File: config.mk
export PLATFORM = asap7
export DESIGN_NAME = adc_iodelay_align_ctrl
export DESIGN_NICKNAME = d
export VERILOG_FILES = /design/src/rtl/adc_align_pkg.sv /design/src/rtl/iodelay_eye_tracker.sv /design/src/rtl/adc_iodelay_align_ctrl.sv
export SDC_FILE = /design/constraint.sdc
export NUM_CORES = 1
export LEC_CHECK = 0
export BUFFER_PORTS_ARGS = -buffer_cell BUFx2_ASAP7_75t_R
export CAP_MARGIN = 20
export CORE_MARGIN = 2
export CORE_UTILIZATION = 40
export CORNER = BC
export DETAILED_ROUTE_END_ITERATION = 16
export RECOVER_POWER = 25
export SETUP_SLACK_MARGIN = 5.0
export SYNTH_ARGS = -nofsm -noshare
export SYNTH_HDL_FRONTEND = slang
export SYNTH_HIERARCHICAL = 1
export SYNTH_MINIMUM_KEEP_SIZE = 0
export SYNTH_SLANG_ARGS = --single-unit
File: constraint.sdc
# times in ps, capacitances in fF
create_clock -name clk_i -period 575 [get_ports clk_i]
set_input_delay 115 -clock clk_i [delete_from_list [all_inputs] [get_ports clk_i]]
set_output_delay 115 -clock clk_i [all_outputs]
set_load 1 [all_outputs]
File: src/rtl/adc_align_pkg.sv
// Shared types and constants for the ADC lane IDELAY/bitslip alignment controller.
package adc_align_pkg;

    localparam int TAP_W    = 5;
    localparam int NUM_TAPS = 32;

    localparam logic [1:0] FAIL_NONE     = 2'd0;
    localparam logic [1:0] FAIL_EYE      = 2'd1;
    localparam logic [1:0] FAIL_ALIGN    = 2'd2;
    localparam logic [1:0] FAIL_READBACK = 2'd3;

    typedef enum logic [3:0] {
        ST_IDLE,
        ST_LOAD,
        ST_SETTLE,
        ST_CHECK,
        ST_NEXT,
        ST_CENTER,
        ST_CSETTLE,
        ST_SLIP_CHK,
        ST_SLIP,
        ST_SLIP_SETTLE,
        ST_DONE,
        ST_FAIL
    } align_state_t;

endpackage

File: src/rtl/iodelay_eye_tracker.sv
// Tracks the current and best run of stable taps during a sweep and
// derives the centre tap of the best (earliest on ties) window.
module iodelay_eye_tracker
    import adc_align_pkg::*;
(
    input  logic             i_clk,
    input  logic             i_rst_n,
    input  logic             i_clear,
    input  logic             i_step,
    input  logic             i_stable,
    input  logic [TAP_W-1:0] i_tap,
    output logic [TAP_W-1:0] o_best_start,
    output logic [TAP_W:0]   o_best_len,
    output logic [TAP_W-1:0] o_centre
);

    logic [TAP_W-1:0] r_cur_start;
    logic [TAP_W:0]   r_cur_len;
    logic [TAP_W-1:0] r_best_start;
    logic [TAP_W:0]   r_best_len;

    logic [TAP_W-1:0] w_run_start;
    logic [TAP_W:0]   w_run_len;

    assign w_run_start = (r_cur_len == '0) ? i_tap : r_cur_start;
    assign w_run_len   = r_cur_len + (TAP_W+1)'(1);

    always_ff @(posedge i_clk or negedge i_rst_n) begin
        if (!i_rst_n) begin
            r_cur_start  <= '0;
            r_cur_len    <= '0;
            r_best_start <= '0;
            r_best_len   <= '0;
        end else if (i_clear) begin
            r_cur_start  <= '0;
            r_cur_len    <= '0;
            r_best_start <= '0;
            r_best_len   <= '0;
        end else if (i_step) begin
            if (i_stable) begin
                r_cur_start <= w_run_start;
                r_cur_len   <= w_run_len;
                // Strictly greater: an equal-width later window never displaces the first.
                if (w_run_len > r_best_len) begin
                    r_best_start <= w_run_start;
                    r_best_len   <= w_run_len;
                end
            end else begin
                r_cur_len <= '0;
            end
        end
    end

    assign o_best_start = r_best_start;
    assign o_best_len   = r_best_len;
    // start + (len-1)/2 stays within 0..31 because start + len <= 32.
    assign o_centre     = r_best_start + TAP_W'((r_best_len - (TAP_W+1)'(1)) >> 1);

endmodule

File: src/rtl/adc_iodelay_align_ctrl.sv
// Per-lane ADC calibration: sweep IDELAY taps for the widest stable eye,
// park at its centre, then bitslip until the training word is seen.
module adc_iodelay_align_ctrl
    import adc_align_pkg::*;
#(
    parameter logic [7:0] TRAIN_PATTERN = 8'hA5,
    parameter int          SETTLE_CYC    = 8,
    parameter int          CHECK_CYC     = 16,
    parameter int          MIN_EYE       = 4,
    parameter int          MAX_BITSLIP   = 7
) (
    input  logic             clk_i,
    input  logic             rst_n_i,
    input  logic             start_i,
    input  logic [7:0]       data_i,
    input  logic [TAP_W-1:0] dl_cnt_val_i,
    output logic             dl_ce_o,
    output logic             dl_in_o,
    output logic [TAP_W-1:0] dl_cnt_in_o,
    output logic             dl_load_val_o,
    output logic             bitslip_o,
    output logic             busy_o,
    output logic             done_o,
    output logic             fail_o,
    output logic [1:0]       fail_code_o,
    output logic [TAP_W-1:0] tap_o,
    output logic [TAP_W:0]   eye_width_o
);

    localparam logic [7:0]       SETTLE_LAST = 8'(SETTLE_CYC - 1);
    localparam logic [7:0]       CHECK_LAST  = 8'(CHECK_CYC - 1);
    localparam logic [7:0]       SLIP_MAX    = 8'(MAX_BITSLIP);
    localparam logic [TAP_W:0]   EYE_MIN     = (TAP_W+1)'(MIN_EYE);
    localparam logic [TAP_W-1:0] LAST_TAP    = TAP_W'(NUM_TAPS - 1);

    align_state_t r_state;
    align_state_t w_state_nxt;

    logic [7:0]       r_cnt;
    logic [7:0]       r_slip_cnt;
    logic [TAP_W-1:0] r_tap;
    logic [TAP_W-1:0] r_tap_out;
    logic             r_centering;
    logic             r_stable;
    logic             r_match;
    logic [7:0]       r_first_word;
    logic [1:0]       r_fail_code;

    logic [1:0]       w_fail_code_nxt;
    logic             w_start_acc;
    logic             w_settle_last;
    logic             w_check_last;
    logic             w_readback_ok;
    logic             w_word_ok;
    logic [TAP_W-1:0] w_best_start_unused;
    logic [TAP_W:0]   w_best_len;
    logic [TAP_W-1:0] w_centre;

    assign w_start_acc   = start_i && ((r_state == ST_IDLE) || (r_state == ST_DONE) ||
                                       (r_state == ST_FAIL));
    assign w_settle_last = (r_cnt == SETTLE_LAST);
    assign w_check_last  = (r_cnt == CHECK_LAST);
    assign w_readback_ok = (dl_cnt_val_i == r_tap);
    assign w_word_ok     = (data_i == TRAIN_PATTERN);

    iodelay_eye_tracker u_eye (
        .i_clk        (clk_i),
        .i_rst_n      (rst_n_i),
        .i_clear      (w_start_acc),
        .i_step       (r_state == ST_NEXT),
        .i_stable     (r_stable),
        .i_tap        (r_tap),
        .o_best_start (w_best_start_unused),
        .o_best_len   (w_best_len),
        .o_centre     (w_centre)
    );

    always_comb begin
        w_state_nxt     = r_state;
        w_fail_code_nxt = r_fail_code;
        dl_load_val_o   = 1'b0;
        bitslip_o       = 1'b0;
        busy_o          = 1'b1;
        done_o          = 1'b0;
        fail_o          = 1'b0;
        case (r_state)
            ST_IDLE, ST_DONE, ST_FAIL: begin
                busy_o = 1'b0;
                done_o = (r_state == ST_DONE);
                fail_o = (r_state == ST_FAIL);
                if (w_start_acc) begin
                    w_state_nxt     = ST_LOAD;
                    w_fail_code_nxt = FAIL_NONE;
                end
            end
            ST_LOAD: begin
                dl_load_val_o = 1'b1;
                w_state_nxt   = r_centering ? ST_CSETTLE : ST_SETTLE;
            end
            ST_SETTLE, ST_CSETTLE: begin
                if (w_settle_last) begin
                    if (!w_readback_ok) begin
                        w_state_nxt     = ST_FAIL;
                        w_fail_code_nxt = FAIL_READBACK;
                    end else begin
                        w_state_nxt = (r_state == ST_CSETTLE) ? ST_SLIP_CHK : ST_CHECK;
                    end
                end
            end
            ST_CHECK: begin
                if (w_check_last) w_state_nxt = ST_NEXT;
            end
            ST_NEXT: begin
                w_state_nxt = (r_tap == LAST_TAP) ? ST_CENTER : ST_LOAD;
            end
            ST_CENTER: begin
                if (w_best_len < EYE_MIN) begin
                    w_state_nxt     = ST_FAIL;
                    w_fail_code_nxt = FAIL_EYE;
                end else begin
                    w_state_nxt = ST_LOAD;
                end
            end
            ST_SLIP_CHK: begin
                if (w_check_last) begin
                    if (r_match && w_word_ok) begin
                        w_state_nxt = ST_DONE;
                    end else if (r_slip_cnt == SLIP_MAX) begin
                        w_state_nxt     = ST_FAIL;
                        w_fail_code_nxt = FAIL_ALIGN;
                    end else begin
                        w_state_nxt = ST_SLIP;
                    end
                end
            end
            ST_SLIP: begin
                bitslip_o   = 1'b1;
                w_state_nxt = ST_SLIP_SETTLE;
            end
            ST_SLIP_SETTLE: begin
                if (w_settle_last) w_state_nxt = ST_SLIP_CHK;
            end
            default: w_state_nxt = ST_IDLE;
        endcase
    end

    always_ff @(posedge clk_i or negedge rst_n_i) begin
        if (!rst_n_i) begin
            r_state     <= ST_IDLE;
            r_cnt       <= '0;
            r_slip_cnt  <= '0;
            r_tap       <= '0;
            r_tap_out   <= '0;
            r_centering <= 1'b0;
            r_stable    <= 1'b1;
            r_match     <= 1'b1;
            r_fail_code <= FAIL_NONE;
        end else begin
            r_state     <= w_state_nxt;
            r_fail_code <= w_fail_code_nxt;
            // Every state entry restarts the shared settle/check counter.
            r_cnt       <= (w_state_nxt != r_state) ? 8'd0 : r_cnt + 8'd1;

            if (w_start_acc) begin
                r_tap       <= '0;
                r_tap_out   <= '0;
                r_slip_cnt  <= '0;
                r_centering <= 1'b0;
            end

            case (r_state)
                ST_NEXT:   if (r_tap != LAST_TAP) r_tap <= r_tap + TAP_W'(1);
                ST_CENTER: begin
                    r_tap       <= w_centre;
                    r_centering <= 1'b1;
                end
                ST_SLIP:   r_slip_cnt <= r_slip_cnt + 8'd1;
                default:   ;
            endcase

            if (r_state == ST_LOAD)
                r_stable <= 1'b1;
            else if (r_state == ST_CHECK && r_cnt != 8'd0 && data_i != r_first_word)
                r_stable <= 1'b0;

            r_match <= (r_state == ST_SLIP_CHK) ? (r_match && w_word_ok) : 1'b1;

            if (r_state == ST_SLIP_CHK && w_state_nxt == ST_DONE)
                r_tap_out <= r_tap;
        end
    end

    // Reference word for the stability check; pure data, no reset needed.
    always_ff @(posedge clk_i) begin
        if (r_state == ST_CHECK && r_cnt == 8'd0)
            r_first_word <= data_i;
    end

    assign dl_ce_o     = 1'b0;
    assign dl_in_o     = 1'b0;
    assign dl_cnt_in_o = r_tap;
    assign fail_code_o = r_fail_code;
    assign tap_o       = r_tap_out;
    assign eye_width_o = w_best_len;

endmodule
-- Yosys cells after proc, flatten, opt, wreduce, memory -nomap -nowiden
Index checks and enable logic that the tools add are counted.
- flip-flop bits (word level): 65
- input bits: 16
- $add $sub $neg: 6
- magnitude comparators: 2
- equal/unequal tests: 28
- mux-type cells: 54
- reductions and logical operators: 25
- operators with widths (operator ; number):
    5-bit two-way mux ; 12
    6-bit two-way mux ; 7
    4-bit case mux with 9 select lines ; 1
    4-bit two-way mux ; 7
    8-bit two-way mux ; 3
    4-bit equality test (second input constant) ; 5
    2-bit two-way mux ; 9
    8-bit by 1-bit adder with 8-bit output (second input constant) ; 2
    4-bit by 3-bit equality test with 1-bit output (second input constant) ; 4
    8-bit by 3-bit equality test with 1-bit output (second input constant) ; 2
    2-bit nonzero test ; 7
    2-bit != test (second input constant) ; 6
    1-bit two-way mux ; 10
    5-bit case mux with 2 select lines ; 1
    3-bit two-way mux ; 3
    4-bit by 2-bit equality test with 1-bit output (second input constant) ; 2
    8-bit by 4-bit equality test with 1-bit output (second input constant) ; 1
    8-bit equality test (second input constant) ; 1
    8-bit zero test ; 1
    8-bit != test ; 1
    2-bit case mux with 4 select lines ; 1
    8-bit AND reduction ; 1
    8-bit nonzero test ; 1
    6-bit by 1-bit adder with 6-bit output (second input constant) ; 1
    20 further kinds ; 26

-- Logic depth before layout (Yosys ltp)
Gate-level depths: netlist of run 1.
- depth in word-level cells: 9
- gate-level depth with buffers: 12
- mapped depth without buffers: 11

-- Modules after synthesis
Netlist of run 1, hierarchy kept.
- by module, submodules not included (module ; instances ; cells an instance ; area each (µm²)):
    adc_iodelay_align_ctrl ; 1 ; 297 ; 40.649
    iodelay_eye_tracker ; 1 ; 185 ; 25.996

-- Least setup slack after synthesis of run 1
No wires, ideal clock.
- path kind: in2reg
- start point: in dl_cnt_val_i[4]
- end point: reg r_cnt[2]
- library setup time: 5.3 ps
- data arrival time: 295.6 ps
- required time: 569.7 ps
- setup slack: 274.1 ps
- stages: 8
- buffers on the path: 1
- cell sequence: XNOR2x2 -> OR5x1 -> AND5x1 -> OR3x2 -> OA21x2 -> OA211x2 -> BUFx6f -> AND5x2
- word-level cells in the longest chain between the ends: 6
- ends and longest elaborated chain (what ; line ; text):
    start, declared ; adc_iodelay_align_ctrl.sv:16 ; input logic [TAP_W-1:0] dl_cnt_val_i,
    5-bit equality test ; adc_iodelay_align_ctrl.sv:63 ; assign w_readback_ok = (dl_cnt_val_i == r_tap);
    4-bit two-way mux ; adc_iodelay_align_ctrl.sv:102 ; if (!w_readback_ok) begin
    4-bit two-way mux ; adc_iodelay_align_ctrl.sv:101 ; if (w_settle_last) begin
    4-bit case mux with 9 select lines ; adc_iodelay_align_ctrl.sv:86 ; case (r_state)
    named net w_state_nxt[3] ; adc_iodelay_align_ctrl.sv:37 ; align_state_t w_state_nxt;
    4-bit != test ; adc_iodelay_align_ctrl.sv:162 ; r_cnt <= (w_state_nxt != r_state) ? 8'd0 : r_cnt + 8'd1;
    8-bit two-way mux ; adc_iodelay_align_ctrl.sv:162 ;
    end signal, assigned ; adc_iodelay_align_ctrl.sv:162 ;
    end, declared ; adc_iodelay_align_ctrl.sv:39 ; logic [7:0] r_cnt;
The timed path passes the listed nets, and every way through them passes these cells.
A chain may end at the register's enable or synchronous reset.

-- Worst setup path after layout of run 1
- start point: reg r_state[3]
- end point: reg u_eye.r_best_len[2] (netlist: u_eye/o_best_len[2])
- word-level cells in the longest chain between the ends: 6
- ends and longest elaborated chain (what ; line ; text):
    start, declared ; adc_iodelay_align_ctrl.sv:36 ; align_state_t r_state;
    start signal, assigned ; adc_iodelay_align_ctrl.sv:159 ; r_state <= w_state_nxt;
    4-bit equality test / 4-bit zero test (equally long branches) ; adc_iodelay_align_ctrl.sv:59 ; assign w_start_acc = start_i && ((r_state == ST_IDLE) || (r_state == ST_DONE) ||
    1-bit logical OR ; adc_iodelay_align_ctrl.sv:59 ;
    1-bit logical OR * ; adc_iodelay_align_ctrl.sv:59 ;
    1-bit logical AND * ; adc_iodelay_align_ctrl.sv:59 ;
    named net w_start_acc ; adc_iodelay_align_ctrl.sv:50 ; logic w_start_acc;
    2-bit nonzero test (no source line) ; - ;
    3-bit AND reduction (no source line) ; - ;
    end signal, assigned ; iodelay_eye_tracker.sv:46 ; r_best_len <= w_run_len;
    end, declared ; iodelay_eye_tracker.sv:20 ; logic [TAP_W:0] r_best_len;
The timed path passes the listed nets; every way through them passes the cells marked *.

==> qor.csv, run 1 <==
stage,metric,value,unit
run_status,status,"complete, no violations",
worst_setup_path,cp_top_family,buffers and inverters,
floorplan,dieWidth,16.9,um
place,buffer_ports.inserted,38,
grt,globalRouteTotalUtil,0.0583,
final_layout,final_layout_size_suffix_gt1_frac,0.326,
sta,fin_ws,231,ps
place,post-place-cells,645,
power,vdd.ir_drop.worst,0.00103,V
worst_setup_path,timing_worst_setup_path_type,reg2reg,
worst_setup_path,critical_path_required,608,ps
synth,syn_inst,482,
power,switching_share,0.266,
worst_setup_path,critical_path_at,377,ps
worst_setup_path,timing.critical_path.slowest_stage_cell,DFFASRHQNx1,
power,static-leakage-power,45.2,nW
floorplan,io-pin-count,41,
synth,syn-mean-instance-area,0.138,um^2
clock_tree,cts_tree,done,
route,detail_route.vias_per_cell,7.05,
power,power_frac_seq,0.431,
worst_setup_path,start_kind,flip-flop,
grt,maximum_number_of_pins_on_one_net_before_global_route_repair,58,
route,drt.antenna.violating_nets,0,
power,design_power_total,267,uW
final_layout,postLayoutCoreUtil,0.455,
place,dpl-instance-area,72.3,um^2
sta,fin_hold_ws,40.1,ps
sta,min_period,344,ps
worst_setup_path,critical_path.cell_chain,"NOR2x1, OAI21x1, INVx1, INVx1, AND3x1, OA211x2, AO21x2",
final_layout,layout_common_cells,"DFFASRHQNx1, TIEHIx1, AO21x1",
power,pwr_density_cell,3600,nW/um^2
route,wirelength,1.34,mm
hold_path,class_of_the_tightest_hold_or_removal_check,reg2reg,
sta,timing.final.max_slew_violations,0,
worst_setup_path,timing.critical_path.buf_inv,2,
floorplan,floorplan.die.height,16.9,um
sta,setup_violations,0,
grt,grt_first_pass_wirelength,2.16,mm
sta,fin_tns_setup,0,ps
sta,maxClockFrequency,2900,MHz
final_layout,instances_no_fill,661,
synth,synthesized_flop_and_latch_total,65,
clock_tree,cts.path.max_buffers,2,
clock_tree,clk_pin_slew_worst_paths,16,ps
worst_setup_path,slowest_delay,77,ps
grt,global_route.overflow_total,0,
route,dr.pass1.iters,3,
place,dp_worst_setup_slack,207,ps
sta,finalHoldViolations,0,
floorplan,initial_core_util,0.409,
sta,fin_crit_sh,0.599,
worst_setup_path,critical_path.most_common_cell,INVx1,
clock_tree,cts.sink_count,65,
synth,synthesis.yosys.warnings,33,
power,p_switching,71.2,uW
clock_tree,post_cts_resize_count,0,
route,remaining_drc_errors,0,
route,via_count,4657,
synth,netlist_area,66.6,um^2
clock_tree,cts_hold_repair.buffers,0,
final_layout,syn_to_final_growth,11.3,%
clock_tree,cts_root_buffer,BUFx4,
floorplan,coreArea,163,um^2
power,clockPowerShare,0.517,
floorplan,die_outline_area,286,um^2
synth,synth_flop_cell,DFFASRHQNx1,
power,p_comb_frac,0.052,
clock_tree,cts_inserted_buffers,9,
route,post_drt_wl_per_cell,2.03,um
clock_tree,clk_latency,47,ps
run,max-cap-violations,0,
final_layout,design.final.nets,581,
sta,unrepaired_setup_endpoints_after_global_routing,false,
grt,number_of_global_route_vias_before_repair,4251,
final_layout,stdcell_area,74.2,um^2
floorplan,num_rows,47,
sta,worst_slew_margin_rel,0.247,
sta,worst_clock_skew,2.86,ps
synth,netlist-cell-type-count,48,
sta,worstMarginPinSlew,241,ps
clock_tree,postCtsSetupBuffers,0,
synth,synth_async_sr_flop_share,0.877,
clock_tree,htree_num_levels,3,
power,internal_power,196,uW
place,routabilityCongestion,0.554,
final_layout,n_antenna_cell,0,
worst_setup_path,worstPathMaxFanout,18,
synth,ys_seq_area_frac,0.359,
place,dp_hpwl,999,um
worst_setup_path,timing.critical_path.to_type,flip-flop,
route,first_iter_violations,109,
[worst paths after layout]
check / cells past startpoint / from / end / slack (ps)
worst min-delay path: 1 / fail_code_o[0]$_DFFE_PN0P_ / fail_code_o[0]$_DFFE_PN0P_ / 40
worst max register to register: 7 / r_state[3]$_DFF_PN0_ / u_eye/o_best_len[2]$_DFFE_PN0P_ / 231
worst max-delay path: 7 / r_state[3]$_DFF_PN0_ / u_eye/o_best_len[2]$_DFFE_PN0P_ / 231
max in group asynchronous: 1 / rst_n_i / r_match$_DFF_PN1_ / 379
worst min register to register: 1 / fail_code_o[0]$_DFFE_PN0P_ / fail_code_o[0]$_DFFE_PN0P_ / 40
min in group asynchronous: 1 / rst_n_i / u_eye/r_cur_len[4]$_DFFE_PN0P_ / 94
[power by group through the flow]
| stage | registers (mW) | logic (mW) | clock network [mW] |
|---|---|---|---|
| after floorplan | 0.119 | 0.00744 | 0 |
| after CTS | 0.115 | 0.0138 | 0.141 |
| after global placement | 0.119 | 0.0138 | 0 |
| after global routing | 0.115 | 0.0148 | 0.147 |
| final | 0.115 | 0.0138 | 0.138 |
| after detailed placement | 0.119 | 0.0138 | 0 |
[cell usage after synthesis (7+ instances only)]
library cell,instances,share of area
OA21x2,17,0.026
AO211x2,7,0.025
AOI21x1,11,0.019
AO21x1,50,0.066
AND4x2,9,0.016
DFFASRHQNx1,57,0.32
NOR2x1,33,0.043
XNOR2x2,14,0.034
AND2x2,22,0.029
INVx1,48,0.032
OAI21x1,10,0.018
NAND2x1,25,0.033
OR3x1,10,0.013
AND3x1,23,0.030
BUFx2,14,0.015
AND4x1,11,0.017
OA211x2,20,0.035
XOR2x2,17,0.041
OR2x2,9,0.012
DFFHQNx1,8,0.035
[flip-flops by register name (all words and copies together) (netlist names), 2 cells and up]
register	flops
u_eye/o_best_len	6
dl_cnt_in_o	5
r_slip_cnt	8
tap_o	5
r_cnt	8
u_eye/r_cur_len	6
r_first_word	8
u_eye/r_cur_start	5
fail_code_o	2
u_eye/o_best_start	5
r_state	4
[cell type report]
cell class / instances / area (um^2)
timing repair buffer: 38 / 2.77
inverter: 49 / 2.16
clock inverter: 1 / 0.102
clock buffer: 15 / 1.76
tie: 59 / 2.58
fill: 846 / 88.9
tap: 94 / 2.74
multi-input combinational: 340 / 38.1
sequential: 65 / 23.9
[logic make-up after synthesis]
kind of cell    Yosys count  share of synthesized area
compound gates          138                      0.237
flops                    65                      0.359
other cells               3                    0.00197
fa+ha+maj                 3                    0.00919
simple gates            162                      0.235
xor+xnor                 37                     0.0904
buf+inv                  74                     0.0669
[worst reg2reg max path, delay by kind of cell, from the launching register on]
family                 cells  stage delay, ps
flip-flops                 1              76
buffers and inverters      2             111
AND/OR/NAND/NOR            2              63
AO/OA/AOI/OAI              3              80
[metal layers]
metal | track usage | wire length (um)
M3 | 0.104 | 612
M5 | 0.0227 | 51
M7 | 0 | 0
M6 | 0 | 0
M4 | 0.0164 | 117
M2 | 0.143 | 562
(Power assumes the default switching activity.)
==> run 2: changes to the inputs <==
- ABC_AREA: default -> 1
- clock period: 575 -> 355 ps (I/O delays scaled with it)
==> run 2 against run 1 <==
Effect of this change:
- routed wire length did not move
- non-clock buffer count rose by 2
- clock-buffer cell count rose by 1
- largest cell class unchanged
- synthesized area rose by 4.2%
- flip-flop and latch count did not move
- clock power rose by 50%
- synthesized cell count rose by 7.1%
- utilization rose by 0.39 points
- maximum frequency rose by 10%
- highest routed layer unchanged
- worst setup slack got worse by 190 ps
- first-iteration DRC count fell by 64%
- power rose to 3.1 times the previous value
==> qor.csv, run 2 <==
stage,metric,value,unit,change
floorplan,io-pin-count,41,,unchanged
route,route.m4.wl,92,um,-21%
final_layout,reg_top3,"r_cnt x8, r_first_word x8, r_slip_cnt x8",,
hold_path,min_delay_worst_endpoint,tap_o[3]$_DFFE_PN0P_,,
place,dp_hpwl,1.08,mm,+7.6%
clock_tree,cts.path.max_buffers,2,,unchanged
power,power_frac_seq,0.328,,-0.103
place,post-place-cells,695,,+7.8%
grt,global_route.overflow_total,0,,unchanged
clock_tree,post_cts_resize_count,0,,unchanged
grt,globalRouteTotalUtil,0.0566,,-0.00174
grt,maximum_number_of_pins_on_one_net_before_global_route_repair,43,,-26%
worst_setup_path,start_kind,flip-flop,,
place,dpl-instance-area,76.3,um^2,+5.5%
worst_setup_path,regToRegSetupSlack,42,ps,-188 ps
place,routabilityCongestion,0.536,,-3.2%
floorplan,num_rows,48,,+2.1%
worst_setup_path,r2r-start,r_state[3]$_DFF_PN0_,,
power,pwr_density_cell,10800,nW/um^2,+200%
synth,netlist_area,69.4,um^2,+4.2%
floorplan,coreArea,170,um^2,+4.3%
final_layout,layout_common_cells,"INVx1, NOR2x1, DFFASRHQNx1, TIEHIx1, NAND2x1",,
worst_setup_path,timing.reg2reg.worst_path_depth,7,,unchanged
power,switching_share,0.412,,+0.145
final_layout,layout.cells.most_common,INVx1,,
place,buffer_ports.inserted,38,,unchanged
clock_tree,postCtsSetupBuffers,0,,unchanged
sta,timing.final.max_slew_violations,0,,unchanged
sta,worst_clock_skew,2.76,ps,-0.100 ps
sta,setup_violations,0,,unchanged
route,post_drt_wl_per_cell,1.89,um,-7.0%
route,first_iter_violations,39,,-64%
route,route.m3.wl,657,um,+7.4%
synth,synthesis.yosys.warnings,33,,unchanged
floorplan,die_outline_area,295,um^2,+3.2%
worst_setup_path,worstPathMaxFanout,19,,+1
clock_tree,clk_pin_slew_worst_paths,16,ps,about the same
route,dr.pass1.iters,4,,+1
route,remaining_drc_errors,0,,unchanged
route,wirelength,1.34,mm,unchanged
clock_tree,cts_root_buffer,BUFx4,,
floorplan,dieWidth,17.2,um,+1.6%
sta,worstMarginPinSlew,166,ps,-75.1 ps
hold_path,min_path_cells,1,,unchanged
synth,syn-mean-instance-area,0.135,um^2,-2.7%
hold_path,class_of_the_tightest_hold_or_removal_check,reg2reg,,
hold_path,hold_path_startpoint,tap_o[3]$_DFFE_PN0P_,,
sta,finalHoldViolations,0,,unchanged
clock_tree,clk_latency,47,ps,about the same
worst_setup_path,timing_worst_setup_path_type,reg2reg,,
power,p_comb_frac,0.426,,+0.374
floorplan,floorplan.die.height,17.2,um,+1.6%
power,internal_power,495,uW,+150%
clock_tree,cts_tree,done,,
power,clockPowerShare,0.246,,-0.271
worst_setup_path,critical_path_required,387,ps,-221 ps
route,topmost_layer_with_routed_signal_wires,M5,,
final_layout,syn_to_final_growth,12.3,%,
worst_setup_path,reg2reg_to,u_eye/o_best_start[1]$_DFFE_PN0P_,,
floorplan,initial_core_util,0.408,,about the same
final_layout,n_antenna_cell,0,,unchanged
clock_tree,htree_num_levels,3,,unchanged
sta,fin_crit_sh,0.881,,+0.282
final_layout,stdcell_area,78.0,um^2,+5.2%
grt,grt_first_pass_wirelength,2.18,mm,+0.83%
sta,min_period,313,ps,-31.6 ps
sta,unrepaired_setup_endpoints_after_global_routing,false,,
final_layout,final_layout_size_suffix_gt1_frac,0.226,,-0.100
route,detail_route.vias_per_cell,6.43,,-8.7%
run_status,status,"complete, no violations",,
final_layout,filler_cell_count,905,,+7.0%
power,vdd.ir_drop.worst,0.00322,V,+210%
sta,maxClockFrequency,3200,MHz,+10%
route,via_count,4574,,-1.8%
worst_setup_path,timing.critical_path.to_type,flip-flop,,
worst_setup_path,critical_path_at,344,ps,-33 ps
clock_tree,cts_hold_repair.buffers,0,,unchanged
final_layout,design.final.nets,629,,+8.3%
route,drt.antenna.violating_nets,0,,unchanged
sta,fin_tns_setup,0,ps,unchanged
run,max-cap-violations,0,,unchanged
sta,fin_hold_ws,38.3,ps,-1.83 ps
power,p_switching,347,uW,+390%
power,design_power_total,842,uW,+210%
synth,syn_inst,516,,+7.1%
power,static-leakage-power,42.2,nW,-6.7%
clock_tree,cts_inserted_buffers,9,,unchanged
final_layout,instances_no_fill,711,,+7.6%
clock_tree,cts.sink_count,65,,unchanged
route,routedLengthm2,558,um,-0.71%
sta,worst_slew_margin_rel,0.482,,+0.235
grt,number_of_global_route_vias_before_repair,4314,,+1.5%
run 2: final cells by class:
class	instances	area (um^2)	area share
Tie cell	59	2.58	0.0331
Timing Repair Buffer	40	2.95	0.0378
Inverter	88	3.95	0.0507
Sequential cell	65	23.9	0.307
Tap cell	96	2.80	0.0359
Clock buffer	16	1.69	0.0217
Multi-Input combinational cell	347	40.1	0.514
run 2: worst max-delay path by stage:
stage | start | to | cells past startpoint
after floorplan | r_state[2]$_DFF_PN0_ | u_eye/r_cur_start[0]$_DFFE_PN0P_ | 8
after global placement | r_state[3]$_DFF_PN0_ | u_eye/o_best_len[5]$_DFFE_PN0P_ | 7
after detailed placement | r_state[3]$_DFF_PN0_ | u_eye/o_best_start[1]$_DFFE_PN0P_ | 7
after CTS | r_state[3]$_DFF_PN0_ | u_eye/o_best_start[1]$_DFFE_PN0P_ | 7
after global routing | r_state[3]$_DFF_PN0_ | u_eye/o_best_start[1]$_DFFE_PN0P_ | 7
final | r_state[3]$_DFF_PN0_ | u_eye/o_best_start[1]$_DFFE_PN0P_ | 7
run 2: worst max-delay path: stages, from the launching register on:
cell,delay (ps)
DFFASRHQNx1,71
NAND2x1,33
NOR2x2,17
OAI21x1,37
INVx1,16
INVx1,44
OAI21x1,55
OAI21x1,18
run 2: stage by stage:
| step | setup WS [ps] | utilization |
|---|---|---|
| 6_report | 42.3 | 0.459 |
| 5_1_grt | 30.9 | 0.459 |
| 4_1_cts | 47.1 | 0.459 |
| 3_5_place_dp | 50.6 | 0.449 |
| 3_3_place_gp | 57.2 | 0.449 |
| 2_1_floorplan | 84.6 | - |
run 2: power by group through the flow:
stage          combinational (mW)  clock [mW]  sequential, mW
2_1_floorplan               0.316           0           0.278
3_3_place_gp                0.355           0           0.281
3_5_place_dp                0.359           0           0.282
4_1_cts                     0.360       0.210           0.276
5_1_grt                     0.377       0.220           0.279
6_report                    0.358       0.207           0.276
run 2: per-layer routing:
| metal | global-route usage | vias to the layer above |
|---|---|---|
| M1 | - | 1777 |
| M2 | 0.131 | 2575 |
| M3 | 0.111 | 186 |
| M4 | 0.0152 | 36 |
| M5 | 0.0174 | 0 |
| M6 | 0 | 0 |
| M7 | 0 | - |
